`src/rtl/apb_bridge_arbiter.sv`:
```
// Round-robin arbiter sharing one AHB-Lite slave (typically the AHB-to-APB bridge) between NUM_REQ requesters.
// Optional data-phase watchdog and sticky o_timeout output are enabled with `define ARB_TIMEOUT_EN.
module apb_bridge_arbiter #(
    parameter int NUM_REQ        = 4,
    parameter int ADDR_WIDTH     = 32,
    parameter int DATA_WIDTH     = 32,
    parameter int TIMEOUT_CYCLES = 255
) (
    input  logic                             i_clk,
    input  logic                             i_reset_n,
    input  logic [NUM_REQ-1:0]               i_req,
    input  logic [NUM_REQ*ADDR_WIDTH-1:0]    i_req_addr,
    input  logic [NUM_REQ-1:0]               i_req_write,
    input  logic [NUM_REQ*DATA_WIDTH-1:0]    i_req_wdata,
    output logic [NUM_REQ-1:0]               o_gnt,
    output logic [NUM_REQ-1:0]               o_done,
    output logic [DATA_WIDTH-1:0]            o_rdata,
    output logic                             o_err,
    output logic [ADDR_WIDTH-1:0]            o_haddr,
    output logic [1:0]                       o_htrans,
    output logic                             o_hwrite,
    output logic [2:0]                       o_hsize,
    output logic [2:0]                       o_hburst,
    output logic [3:0]                       o_hprot,
    output logic                             o_hmasterlock,
    output logic [DATA_WIDTH-1:0]            o_hwdata,
    output logic                             o_hreadyin,
    input  logic                             i_hreadyout,
    input  logic [DATA_WIDTH-1:0]            i_hrdata,
    input  logic                             i_hresp
`ifdef ARB_TIMEOUT_EN
    ,
    output logic                             o_timeout
`endif
);

    localparam int PW = $clog2(NUM_REQ);
    localparam logic [1:0] HTRANS_IDLE   = 2'b00;
    localparam logic [1:0] HTRANS_NONSEQ = 2'b10;

    typedef enum logic [1:0] {
        S_IDLE = 2'b00,
        S_ADDR = 2'b01,
        S_DATA = 2'b10
    } state_e;

    state_e                  state_q, state_d;
    logic [NUM_REQ-1:0]      gnt_q, gnt_d;
    logic [NUM_REQ-1:0]      done_q, done_d;
    logic [PW-1:0]           ptr_q, ptr_d;
    logic [PW-1:0]           gidx_q, gidx_d;
    logic [ADDR_WIDTH-1:0]   haddr_q, haddr_d;
    logic                    hwrite_q, hwrite_d;
    logic [1:0]              htrans_q, htrans_d;
    logic [DATA_WIDTH-1:0]   wdata_q, wdata_d;
    logic [DATA_WIDTH-1:0]   hwdata_q, hwdata_d;
    logic [DATA_WIDTH-1:0]   rdata_q, rdata_d;
    logic                    err_q, err_d;
    logic                    complete;

`ifdef ARB_TIMEOUT_EN
    localparam int CW = ($clog2(TIMEOUT_CYCLES + 1) > 8) ? $clog2(TIMEOUT_CYCLES + 1) : 8;
    logic [CW-1:0]           tcnt_q, tcnt_d;
    logic                    timeout_q, timeout_d;
`endif

    // A requester whose done pulse is visible this cycle is not eligible yet.
    logic [NUM_REQ-1:0]      elig;
    logic                    pick_vld;
    logic [PW-1:0]           pick_idx;
    int unsigned             cand;

    always_comb begin
        elig     = i_req & ~done_q;
        pick_vld = 1'b0;
        pick_idx = '0;
        cand     = 0;
        for (int unsigned i = 0; i < NUM_REQ; i++) begin
            cand = (32'(ptr_q) + i) % NUM_REQ;
            if (!pick_vld && elig[PW'(cand)]) begin
                pick_vld = 1'b1;
                pick_idx = PW'(cand);
            end
        end
    end

    always_comb begin
        state_d  = state_q;
        gnt_d    = gnt_q;
        done_d   = '0;
        ptr_d    = ptr_q;
        gidx_d   = gidx_q;
        haddr_d  = haddr_q;
        hwrite_d = hwrite_q;
        htrans_d = htrans_q;
        wdata_d  = wdata_q;
        hwdata_d = hwdata_q;
        rdata_d  = rdata_q;
        err_d    = err_q;
        complete = 1'b0;
`ifdef ARB_TIMEOUT_EN
        tcnt_d    = tcnt_q;
        timeout_d = timeout_q;
`endif
        case (state_q)
            S_IDLE: begin
                if (pick_vld) begin
                    gnt_d           = '0;
                    gnt_d[pick_idx] = 1'b1;
                    gidx_d          = pick_idx;
                    haddr_d         = i_req_addr[pick_idx*ADDR_WIDTH +: ADDR_WIDTH];
                    hwrite_d        = i_req_write[pick_idx];
                    wdata_d         = i_req_wdata[pick_idx*DATA_WIDTH +: DATA_WIDTH];
                    htrans_d        = HTRANS_NONSEQ;
                    state_d         = S_ADDR;
                end
            end
            S_ADDR: begin
                if (i_hreadyout) begin
                    htrans_d = HTRANS_IDLE;
                    hwdata_d = hwrite_q ? wdata_q : '0;
                    state_d  = S_DATA;
`ifdef ARB_TIMEOUT_EN
                    tcnt_d   = '0;
`endif
                end
            end
            S_DATA: begin
                if (i_hreadyout) begin
                    rdata_d  = hwrite_q ? '0 : i_hrdata;
                    err_d    = i_hresp;
                    complete = 1'b1;
                end
`ifdef ARB_TIMEOUT_EN
                else if (tcnt_q == CW'(TIMEOUT_CYCLES - 1)) begin
                    rdata_d   = '0;
                    err_d     = 1'b1;
                    timeout_d = 1'b1;
                    complete  = 1'b1;
                end else begin
                    tcnt_d = tcnt_q + 1'b1;
                end
`endif
            end
            default: begin
                state_d  = S_IDLE;
                gnt_d    = '0;
                htrans_d = HTRANS_IDLE;
            end
        endcase

        if (complete) begin
            done_d[gidx_q] = 1'b1;
            gnt_d          = '0;
            ptr_d          = (gidx_q == PW'(NUM_REQ - 1)) ? '0 : gidx_q + 1'b1;
            state_d        = S_IDLE;
        end
    end

    always_ff @(posedge i_clk or negedge i_reset_n) begin
        if (!i_reset_n) begin
            state_q  <= S_IDLE;
            gnt_q    <= '0;
            done_q   <= '0;
            ptr_q    <= '0;
            gidx_q   <= '0;
            haddr_q  <= '0;
            hwrite_q <= 1'b0;
            htrans_q <= HTRANS_IDLE;
            wdata_q  <= '0;
            hwdata_q <= '0;
            rdata_q  <= '0;
            err_q    <= 1'b0;
        end else begin
            state_q  <= state_d;
            gnt_q    <= gnt_d;
            done_q   <= done_d;
            ptr_q    <= ptr_d;
            gidx_q   <= gidx_d;
            haddr_q  <= haddr_d;
            hwrite_q <= hwrite_d;
            htrans_q <= htrans_d;
            wdata_q  <= wdata_d;
            hwdata_q <= hwdata_d;
            rdata_q  <= rdata_d;
            err_q    <= err_d;
        end
    end

`ifdef ARB_TIMEOUT_EN
    always_ff @(posedge i_clk or negedge i_reset_n) begin
        if (!i_reset_n) begin
            tcnt_q    <= '0;
            timeout_q <= 1'b0;
        end else begin
            tcnt_q    <= tcnt_d;
            timeout_q <= timeout_d;
        end
    end

    assign o_timeout = timeout_q;
`endif

    assign o_gnt         = gnt_q;
    assign o_done        = done_q;
    assign o_rdata       = rdata_q;
    assign o_err         = err_q;
    assign o_haddr       = haddr_q;
    assign o_htrans      = htrans_q;
    assign o_hwrite      = hwrite_q;
    assign o_hwdata      = hwdata_q;
    assign o_hsize       = 3'b010;
    assign o_hburst      = 3'b000;
    assign o_hprot       = 4'b0011;
    assign o_hmasterlock = 1'b0;
    assign o_hreadyin    = i_hreadyout;

endmodule

```
`config.mk`:
```
export PLATFORM = asap7
export DESIGN_NAME = apb_bridge_arbiter
export DESIGN_NICKNAME = d
export VERILOG_FILES = /design/src/rtl/apb_bridge_arbiter.sv
export SDC_FILE = /design/constraint.sdc
export NUM_CORES = 1
export LEC_CHECK = 0
export ABC_AREA = 1
export CAP_MARGIN = 10
export CORE_ASPECT_RATIO = 0.7
export CORE_MARGIN = 1.2
export CORE_UTILIZATION = 38
export CORNER = TC
export DETAILED_ROUTE_END_ITERATION = 16
export DONT_BUFFER_PORTS = 1
export SLEW_MARGIN = 20
export SYNTH_ARGS = -nofsm -noshare
export SYNTH_HDL_FRONTEND = slang
export SYNTH_SLANG_ARGS = --single-unit
```
`constraint.sdc`:
```
# times in ps, capacitances in fF
create_clock -name i_clk -period 480 [get_ports i_clk]
set_clock_uncertainty 10 [all_clocks]
set_input_delay 48 -clock i_clk [delete_from_list [all_inputs] [get_ports i_clk]]
set_output_delay 48 -clock i_clk [all_outputs]
set_load 2 [all_outputs]
```
==> key figures, run 1 <==
Critical path
  • Crit end category: register
  • Internal reg-to-reg setup slack: -7 ps
  • R2R depth: 16
  • CP Max Fanout: 40
  • CP required: roughly 520 ps
  • Critical Path AT: between 500 and 600 ps
  • Startpoint type of the worst setup path: register
  • WS Path Type: register to register

Floorplanning
  • DIE AREA: slightly above 500 um2
  • Io pins: between 400 and 500
  • Row Count: 62
  • Die Y: 19.32 um
  • Core ar.: a little over 400 um2
  • Die width: between 20 and 30 um
  • Starting Density: around two fifths

Timing
  • Finish-stage setup viols: 9
  • Worst slew pin tran: roughly 220 ps
  • FMAX: just over 2000 MHz
  • Slack of the critical path: -6.940 ps
  • Setup TNS: -27.63 ps
  • Crit share post-route: 101.4%
  • Fin crit period: a little under 500 ps
  • Hold Fails Final Rpt: 1
  • Min Hold Slack: -0.7378 ps
  • Worst slew margin: about a third
  • Max-slew violations: 0

Route
  • Drt first pass iters: 4
  • DR iter-0 viols: approximately 260
  • DR WL/cell: 2.426 um
  • Final WL: roughly 4500 um
  • Drc violations: 0
  • Via count: around 13000
  • Vias/cell: between 6 and 7
  • Detail Route Antenna Nets: 0

CTS
  • Clock slew at reported path FFs: about 14 ps
  • Worst-Skew Late Latency: 80 ps
  • CTS max path bufs: 2
  • TritonCTS buffer count: 17
  • Total clock sinks: ~150
  • H-tree levels: 4
  • Root buffer cell: BUFx8
  • CTS tree: built

Cells and area
  • Register area: around 55 um2
  • Diodes inserted: 0
  • Multi-input combinational cell area: approximately 85 um2
  • Area growth, synth to finish: 29.21%
  • Share of layout cells above drive strength 1: 28.72%
  • Number of fill cells in the layout: ~2000
  • NumNets Final: around 2000

GRT
  • GRT Residual Overflow: 0
  • Largest net degree at the start of global routing: ~150
  • Number of global-route vias before repair: between 10000 and 15000
  • First-pass GRT wire length: roughly 6400 um
  • Grt M4 use: 4.991%
  • M2 usage: 22.16%
  • Total Routing Usage GR: about a tenth
  • Most used routing layer: M2
  • GRT M3 Usage: 18.36%

Outcome
  • Outcome: complete, but fails checks
  • Failing checks: negative hold slack, negative setup slack

Synth
  • Sequential-to-total area share from yosys stat: ~35%
  • Gate Count Post-Synth: around 1200
  • Seq cells post-synth: 145
  • Cell Area, Synth: ~160 um2
  • Ys async rst share: between 90% and 100%
  • Yosys Warn Count: 1
  • Distinct cells, synth: 27
  • Syn avg cell area: 0.1262 um2
  • Synth Flop Type: DFFASRHQNx1

Flow run
  • Max-capacitance violation count: 0

Place
  • PortBufs: 0
  • Detailed Place HPWL: between 3000 and 4000 um
  • Placer Congestion: approximately 0.56

Hold path
  • Worst Hold Class: input pin to register
  • Hold-critical path depth: 5
flip-flops by register name (all words and copies together), names as in the netlist:
name	flops
o_haddr	32
o_hwdata	32
o_rdata	32
wdata_q	32
o_done	4
o_gnt	4
gidx_q	2
ptr_q	2
state_q	2
o_err	1
o_htrans	1
o_hwrite	1
cell usage after synthesis (2+ instances only):
cell         number  share of area, %
AND3x1           79               4.4
AND2x2            2              0.11
NOR2x1          173               9.7
BUFx2            81               3.8
OAI21x1          48               3.6
INVx1           201               5.7
BUFx4f            6              0.45
INVx2             4              0.15
DFFASRHQNx1     145                35
BUFx3            11              0.62
NAND2x1          83               4.7
AO32x1            5              0.38
NAND3x1         101                10
AOI21x1         189                14
BUFx6f            2              0.19
OA21x2           23               1.5
NAND2x2           2              0.19
AO21x1           68               3.8
final cells by class:
class | count | share of cell area [%]
clock buffers | 20 | 2.853
well taps | 124 | 1.800
inverters | 205 | 4.545
multi-input cells | 780 | 42.37
flip-flops and latches | 145 | 27.37
tie cells | 157 | 3.419
clock inverters | 11 | 0.5953
repair buffers | 416 | 17.05
kinds of logic (layout without fill, tap and decap cells):
logic type / count (synthesis) / in the layout / share of synthesized area, %
AOI/OAI and AO/OA: 336 / 336 / 23.78
other: 2 / 157 / 0.05629
xor gates and xnor gates: 2 / 2 / 0.2064
and+or+nand+nor: 442 / 442 / 29.73
buffers and inverters: 305 / 652 / 10.86
DFF: 145 / 145 / 35.37
cells in the final DEF, fill, tap and decap left out, types with 68 or more instances in the layout:
master / n
AND3x1: 79
AO21x1: 68
AOI21x1: 189
BUFx2: 351
DFFASRHQNx1: 145
INVx1: 200
NAND2x1: 78
NAND3x1: 91
NOR2x1: 173
TIEHIx1: 148
layer usage:
metal | wire, um | vias up
M6 | 0 | 2
M4 | 615 | 313
M7 | 0 | -
M1 | - | 4743
M2 | 1535 | 6823
M3 | 2014 | 982
M5 | 341 | 2
critical path: stages, from the launching register on:
cell and delay [ps]:
DFFASRHQNx1 70, BUFx6f 31, AOI21x1 26, INVx2 18, NAND2x2 18, NAND2x1 15, NOR2x1 15, NAND2x1 17
NAND2x2 20, BUFx3 20, BUFx10 26, NAND3x1 22, AOI21x1 17, BUFx2 22, NOR2x1 10, BUFx2 21
AOI21x1 11
metrics by stage:
step | instance area (um2) | setup slack, ps | util (%) | cells | hold slack, ps
final | 200.8 | -6.940 | 49.81 | 1858 | -0.7378
after global routing | 200.8 | -13.38 | 49.81 | 1858 | 0.1802
after CTS | 190.8 | 2.540 | 47.33 | 1772 | -23.82
after detailed placement | 162.1 | 27.97 | 40.21 | 1444 | 20.17
after global placement | 162.1 | 36.92 | 40.21 | 1444 | 19.92
after floorplan | 162.2 | 92.45 | - | 1387 | 16.84
what timing repair did:
item / 4_1_cts / 5_1_grt
setup buffers: 0 / 29
hold buffers: 297 / 56
hold endpoints to repair: 248 / 66
endpoints found under the setup margin: 0 / 60
worst paths after layout:
path,to,start
worst max-delay path,wdata_q[13],ptr_q[0]
worst min-delay path,o_haddr[17],i_req_addr[81]
worst max register to register,wdata_q[13],ptr_q[0]
worst min register to register,o_htrans[1],o_htrans[1]
max in group asynchronous,o_rdata[28],i_reset_n
min in group asynchronous,o_hwdata[16],i_reset_n
Power of run 1 is left out: the tool's default activity adds up to more than one toggle a clock period on the data nets, which glitch-free logic cannot reach.
==> inputs of run 2 (changes only) <==
--- a/config.mk
+++ b/config.mk
@@ -7,12 +7,15 @@
 export LEC_CHECK = 0
 export ABC_AREA = 1
 export CAP_MARGIN = 10
+export CELL_PAD_IN_SITES_DETAIL_PLACEMENT = 1
+export CELL_PAD_IN_SITES_GLOBAL_PLACEMENT = 1
 export CORE_ASPECT_RATIO = 0.7
 export CORE_MARGIN = 1.2
 export CORE_UTILIZATION = 38
 export CORNER = TC
 export DETAILED_ROUTE_END_ITERATION = 16
 export DONT_BUFFER_PORTS = 1
+export PLACE_DENSITY_LB_ADDON = 0.1
 export SLEW_MARGIN = 20
 export SYNTH_ARGS = -nofsm -noshare
 export SYNTH_HDL_FRONTEND = slang
--- a/constraint.sdc
+++ b/constraint.sdc
@@ -3,4 +3,4 @@
 set_clock_uncertainty 10 [all_clocks]
 set_input_delay 48 -clock i_clk [delete_from_list [all_inputs] [get_ports i_clk]]
 set_output_delay 48 -clock i_clk [all_outputs]
-set_load 2 [all_outputs]
+set_load 1 [all_outputs]
==> key figures, run 2 (synthesized netlist as in run 1, its figures left out) <==
Outcome
  • Outcome: complete, no violations

Timing
  • Finish-stage setup viols: 0
  • Worst slew pin tran: 168.7 ps
  • Min Hold Slack: a little over 0.6 ps
  • Worst slew margin: 47.29%
  • FMAX: 2122 MHz
  • Crit share post-route: a little over nine tenths
  • Fin crit period: 471.2 ps
  • Slack of the critical path: about 8.8 ps
  • Hold Fails Final Rpt: 0
  • Max-slew violations: 0

CTS
  • H-tree levels: 4
  • Clock slew at reported path FFs: between 10 and 15 ps
  • Root buffer cell: BUFx8
  • Worst-Skew Late Latency: 80 ps
  • Total clock sinks: between 100 and 150
  • CTS tree: built
  • CTS max path bufs: 2
  • TritonCTS buffer count: 17

GRT
  • Largest net degree at the start of global routing: between 100 and 150
  • First-pass GRT wire length: 7068 um
  • Total Routing Usage GR: between 10% and 20%
  • GRT Residual Overflow: 0
  • Number of global-route vias before repair: ~12000

Cells and area
  • Commonest non-fill, non-tap cell in the layout: BUFx2
  • NumNets Final: around 2100
  • Commonest cells after routing, fill and taps aside: BUFx2, INVx1, AOI21x1
  • Post-Layout Cell Count: between 1500 and 2000
  • Post-route cell area: 203.2 um2
  • Diodes inserted: 0
  • Share of layout cells above drive strength 1: a little under a third
  • Area growth, synth to finish: 30.71%
  • Number of fill cells in the layout: around 2900

Place
  • Detailed Place HPWL: approximately 3500 um
  • Dpl cell area: 162.1 um2
  • Placed insts: between 1000 and 1500
  • Pre-CTS WS: between 20 and 30 ps
  • Placer Congestion: 0.5832
  • PortBufs: 0

Critical path
  • Crit end category: register
  • Startpoint type of the worst setup path: register
  • Worst r2r src: ptr_q[1]
  • Critical Path AT: 532 ps
  • R2R depth: 14
  • CP required: between 500 and 600 ps
  • CP max stage delay: about 91 ps
  • Reg2Reg Capture Point: o_haddr[18]
  • Most used cell, CP: BUFx2
  • Internal reg-to-reg setup slack: 9 ps
  • CP Max Fanout: 32
  • CP Cell Sequence: XOR2x2 -> OAI21x1 -> NAND2x1 -> NAND2x1 -> NAND2x2 -> INVx3 -> BUFx12f -> OAI21x1 -> BUFx2 -> AOI21x1 -> BUFx2 -> NOR2x1 -> AOI21x1 -> BUFx2
  • Crit-path slowest cell: DFFASRHQNx1
  • WS Path Type: register to register

Floorplanning
  • Starting Density: between 30 and 40%
  • DIE AREA: just over 500 um2
  • Core ar.: roughly 400 um2
  • Die Y: a little under 20 um
  • Row Count: 62
  • Die width: between 20 and 30 um
  • Io pins: 420

Route
  • Vias/cell: roughly 7.0
  • WL M2: around 1800 um
  • Via count: 13240
  • DR iter-0 viols: about 190
  • Drt first pass iters: 5
  • Detail Route Antenna Nets: 0
  • M3 WL: around 2300 um
  • Drc violations: 0
  • DR WL/cell: around 2.7 um
  • Final WL: a little over 5000 um
  • M4 wire len: approximately 530 um

Hold path
  • Worst Hold Launch: i_req_wdata[76]
  • Hold-critical path depth: 5
  • Worst Hold Class: input pin to register
  • Hold path endpoint: wdata_q[12]

Flow run
  • Max-capacitance violation count: 0
run 2: changes by cell type in the layout (fill, tap and decap cells not counted), moves of 3 or more:
| cell | change |
|---|---|
| BUFx2 | +46 |
| BUFx3 | -8 |
| INVx4 | +3 |
| NAND2x1 | +5 |
| NAND2x2 | -4 |
| NOR2x1 | -4 |
| NOR2x2 | +4 |
run 2: timing repair:
action | 4_1_cts | 5_1_grt
hold buffers | 298 | 99
setup endpoints to repair | 0 | 65
setup buffers | 0 | 16
hold endpoints to repair | 248 | 67
run 2: per-layer routing:
| metal | up-vias | global-route usage, % | share of wire [%] |
|---|---|---|---|
| M1 | 4821 | - | - |
| M2 | 7203 | 24.33 | 36 |
| M3 | 903 | 20.53 | 45 |
| M4 | 309 | 5.312 | 11 |
| M5 | 2 | 5.479 | 8.0 |
| M6 | 0 | 0 | 0 |
| M7 | - | 0 | 0 |
run 2: how the worst max path moves through the flow:
stage              from           to  slack [ps]
2_1_floorplan  ptr_q[0]   o_haddr[0]          92
3_3_place_gp   ptr_q[0]   wdata_q[7]          32
3_5_place_dp   ptr_q[0]   wdata_q[7]          26
4_1_cts        ptr_q[0]  wdata_q[10]           3
5_1_grt        ptr_q[0]  o_haddr[18]          -5
6_report       ptr_q[1]  o_haddr[18]           9
run 2: final cells by class:
type                       instances  area [um2]  area share (%)
multi-input combinational        781       84.91           41.80
inverter                         205       9.054           4.457
clock buffer                      19       5.555           2.734
timing repair buffer             452       36.68           18.06
tie                              157       6.867           3.380
clock inverter                    13       1.502          0.7392
sequential                       145       54.97           27.06
tap                              124       3.616           1.780
run 2: through the flow:
step | utilization [%] | setup TNS [ps]
2_1_floorplan | - | 0
3_3_place_gp | 40.21 | 0
3_5_place_dp | 40.21 | 0
4_1_cts | 47.37 | 0
5_1_grt | 50.39 | -8.319
6_report | 50.39 | 0
run 2: worst max-delay path, delay by kind of cell, from the launching register on:
family | cells | cell delay (ps)
AOI/OAI and AO/OA | 4 | 65
xor gates and xnor gates | 1 | 58
and+or+nand+nor | 4 | 88
DFF | 1 | 91
buffers and inverters | 5 | 129
Power of run 2 is left out for the same reason.
==> inputs of run 3 (changes only) <==
--- a/config.mk
+++ b/config.mk
@@ -5,7 +5,6 @@
 export SDC_FILE = /design/constraint.sdc
 export NUM_CORES = 1
 export LEC_CHECK = 0
-export ABC_AREA = 1
 export CAP_MARGIN = 10
 export CELL_PAD_IN_SITES_DETAIL_PLACEMENT = 1
 export CELL_PAD_IN_SITES_GLOBAL_PLACEMENT = 1
@@ -15,7 +14,7 @@
 export CORNER = TC
 export DETAILED_ROUTE_END_ITERATION = 16
 export DONT_BUFFER_PORTS = 1
-export PLACE_DENSITY_LB_ADDON = 0.1
+export PLACE_DENSITY_LB_ADDON = 0.2
 export SLEW_MARGIN = 20
 export SYNTH_ARGS = -nofsm -noshare
 export SYNTH_HDL_FRONTEND = slang
==> constraint.sdc (replaced) <==
# times in ps, capacitances in fF
create_clock -name i_clk -period 428 [get_ports i_clk]
set_clock_uncertainty 10 [all_clocks]
set_input_delay 42.8 -clock i_clk [delete_from_list [all_inputs] [get_ports i_clk]]
set_output_delay 42.8 -clock i_clk [all_outputs]
set_load 1 [all_outputs]
==> key figures, run 3 <==
Cells and area
  • Register area: 54.97 um2
  • Area growth, synth to finish: 24.37%
  • Commonest non-fill, non-tap cell in the layout: BUFx2
  • NumNets Final: 1664
  • Multi-input combinational cell area: just under 60 um2
  • Post-Layout Cell Count: ~1500
  • Diodes inserted: 0
  • Commonest cells after routing, fill and taps aside: BUFx2, AND3x1, TIEHIx1
  • Share of layout cells above drive strength 1: 36.38%
  • Number of fill cells in the layout: 2350

CTS
  • H-tree levels: 4
  • TritonCTS buffer count: 17
  • Clock slew at reported path FFs: around 14 ps
  • Root buffer cell: BUFx8
  • CTS max path bufs: 2
  • Total clock sinks: around 150
  • CTS tree: built
  • Worst-Skew Late Latency: between 70 and 80 ps

Pwr
  • Leak Pwr: ~120 nW
  • Maximum VDD drop: approximately 6.4 mV
  • PD cells: ~17000 mW/mm2

Floorplanning
  • Io pins: 420
  • DIE AREA: ~440 um2
  • Die width: roughly 25 um
  • Row Count: 56
  • Die Y: around 18 um
  • Core ar.: roughly 330 um2
  • Starting Density: a little under 40%

GRT
  • First-pass GRT wire length: around 6400 um
  • Largest net degree at the start of global routing: around 120
  • GRT Residual Overflow: 0
  • Number of global-route vias before repair: 10550
  • Total Routing Usage GR: 11.65%

Place
  • Placed insts: approximately 1200
  • PortBufs: 0
  • Detailed Place HPWL: 3012 um
  • Placer Congestion: between 0.5 and 0.6

Timing
  • Hold Fails Final Rpt: 0
  • Worst slew pin tran: between 150 and 200 ps
  • Unrepaired setup endpoints after global routing: no
  • Setup TNS: 0 ps
  • FMAX: 2429 MHz
  • Worst slew margin: 38.00%
  • Min Hold Slack: about 4.5 ps
  • Crit share post-route: a little over nine tenths
  • Fin crit period: a little over 400 ps
  • Finish-stage setup viols: 0
  • Max-slew violations: 0

Synth
  • Gate Count Post-Synth: 983
  • Distinct cells, synth: 32
  • Most frequent cells after synthesis: AND3x1, INVx1, DFFASRHQNx1, OA21x2, AO21x1
  • Sequential-to-total area share from yosys stat: between 40% and 50%
  • Most frequent cell after synthesis: AND3x1
  • Synth Flop Type: DFFASRHQNx1
  • Yosys Warn Count: 1
  • Largest cells by area after synthesis: DFFASRHQNx1, AND3x1, OA21x2
  • Post-synth top area cell: DFFASRHQNx1
  • Syn avg cell area: 0.1325 um2
  • Seq cells post-synth: approximately 150
  • Cell Area, Synth: between 100 and 150 um2
  • Post-synth top area share: a little over two fifths
  • Ys async rst share: 100.0%

Route
  • Drc violations: 0
  • DR iter-0 viols: ~360
  • DR WL/cell: approximately 3 um
  • Via count: 11680
  • Detail Route Antenna Nets: 0
  • Vias/cell: between 7 and 8
  • Drt first pass iters: 6
  • Final WL: between 4000 and 5000 um

Critical path
  • WS Path Type: register to register
  • Crit end category: register
  • Critical Path AT: 461 ps
  • Startpoint type of the worst setup path: register
  • CP Max Fanout: 79
  • CP required: between 400 and 500 ps

Hold path
  • Worst Hold Class: input pin to register

Outcome
  • Outcome: complete, no violations

Flow run
  • Max-capacitance violation count: 0
[run 3: repair_timing]
item / CTS / global route
setup buffers: 0 / 0
hold endpoints to repair: 251 / 29
hold buffers: 241 / 49
setup endpoints to repair: 0 / 0
[run 3: kinds of logic (layout without fill, tap and decap cells)]
| logic type | Yosys count | in the layout | synth area share (%) |
|---|---|---|---|
| AOI/OAI and AO/OA | 347 | 347 | 29.05 |
| buffers and inverters | 257 | 496 | 12.57 |
| and+or+nand+nor | 231 | 231 | 15.99 |
| DFF | 145 | 145 | 42.19 |
| other | 2 | 157 | 0.06715 |
| xor gates and xnor gates | 1 | 1 | 0.1231 |
[run 3: final cells by class]
cell class | instances | share of cell area, %
inverter | 148 | 4.005
clock buffer | 19 | 3.429
tie | 157 | 4.239
clock inverter | 13 | 0.9269
tap | 112 | 2.016
sequential | 145 | 33.93
multi-input combinational | 579 | 36.33
timing repair buffer | 316 | 15.13
[run 3: layer usage]
| metal | vias to the layer above | routed length [um] | GRT usage [%] |
|---|---|---|---|
| M4 | 365 | 549 | 5.635 |
| M1 | 4049 | - | - |
| M2 | 6273 | 1541 | 25.08 |
| M3 | 992 | 1843 | 19.87 |
| M5 | 0 | 511 | 7.675 |
| M6 | 0 | 0 | 0 |
| M7 | - | 0 | 0 |
[run 3: metrics by stage]
stage / setup WS (ps) / utilization, % / instance area [um2] / power, mW
after detailed placement: 67.46 / 39.91 / 133.3 / 1.897
after floorplan: 105.1 / - / 137.1 / 1.832
after global routing: 13.70 / 48.52 / 162.0 / 2.806
after CTS: 37.29 / 47.31 / 158.0 / 2.630
final: 16.34 / 48.52 / 162.0 / 2.698
after global placement: 69.60 / 39.91 / 133.3 / 1.892
[run 3: power by group]
group          internal, mW  switching, mW
combinational         0.741          0.752
sequential            0.616         0.0950
clock                 0.291          0.204
[run 3: worst paths after layout]
| kind | slack, ps | startpoint | endpoint | cells past startpoint |
|---|---|---|---|---|
| setup / recovery | 16 | o_done[0] | o_haddr[10] | 9 |
| hold / removal | 5 | i_hrdata[5] | o_rdata[5] | 4 |
| setup reg to reg | 16 | o_done[0] | o_haddr[10] | 9 |
| hold reg to reg | 46 | o_hwdata[3] | o_hwdata[3] | 1 |
| max in group asynchronous | 295 | i_reset_n | o_hwdata[6] | 5 |
| min in group asynchronous | 5 | i_reset_n | o_gnt[1] | 4 |
[run 3: worst max-delay path, cell delays in order (launching register included)]
cell and delay (ps):
DFFASRHQNx1 72, AND2x2 35, AO32x1 36, AOI22x1 33, BUFx6f 48, AND3x1 41
AO21x1 19, BUFx2 18, AO221x1 23, BUFx2 19
(Power assumes the default switching activity.)
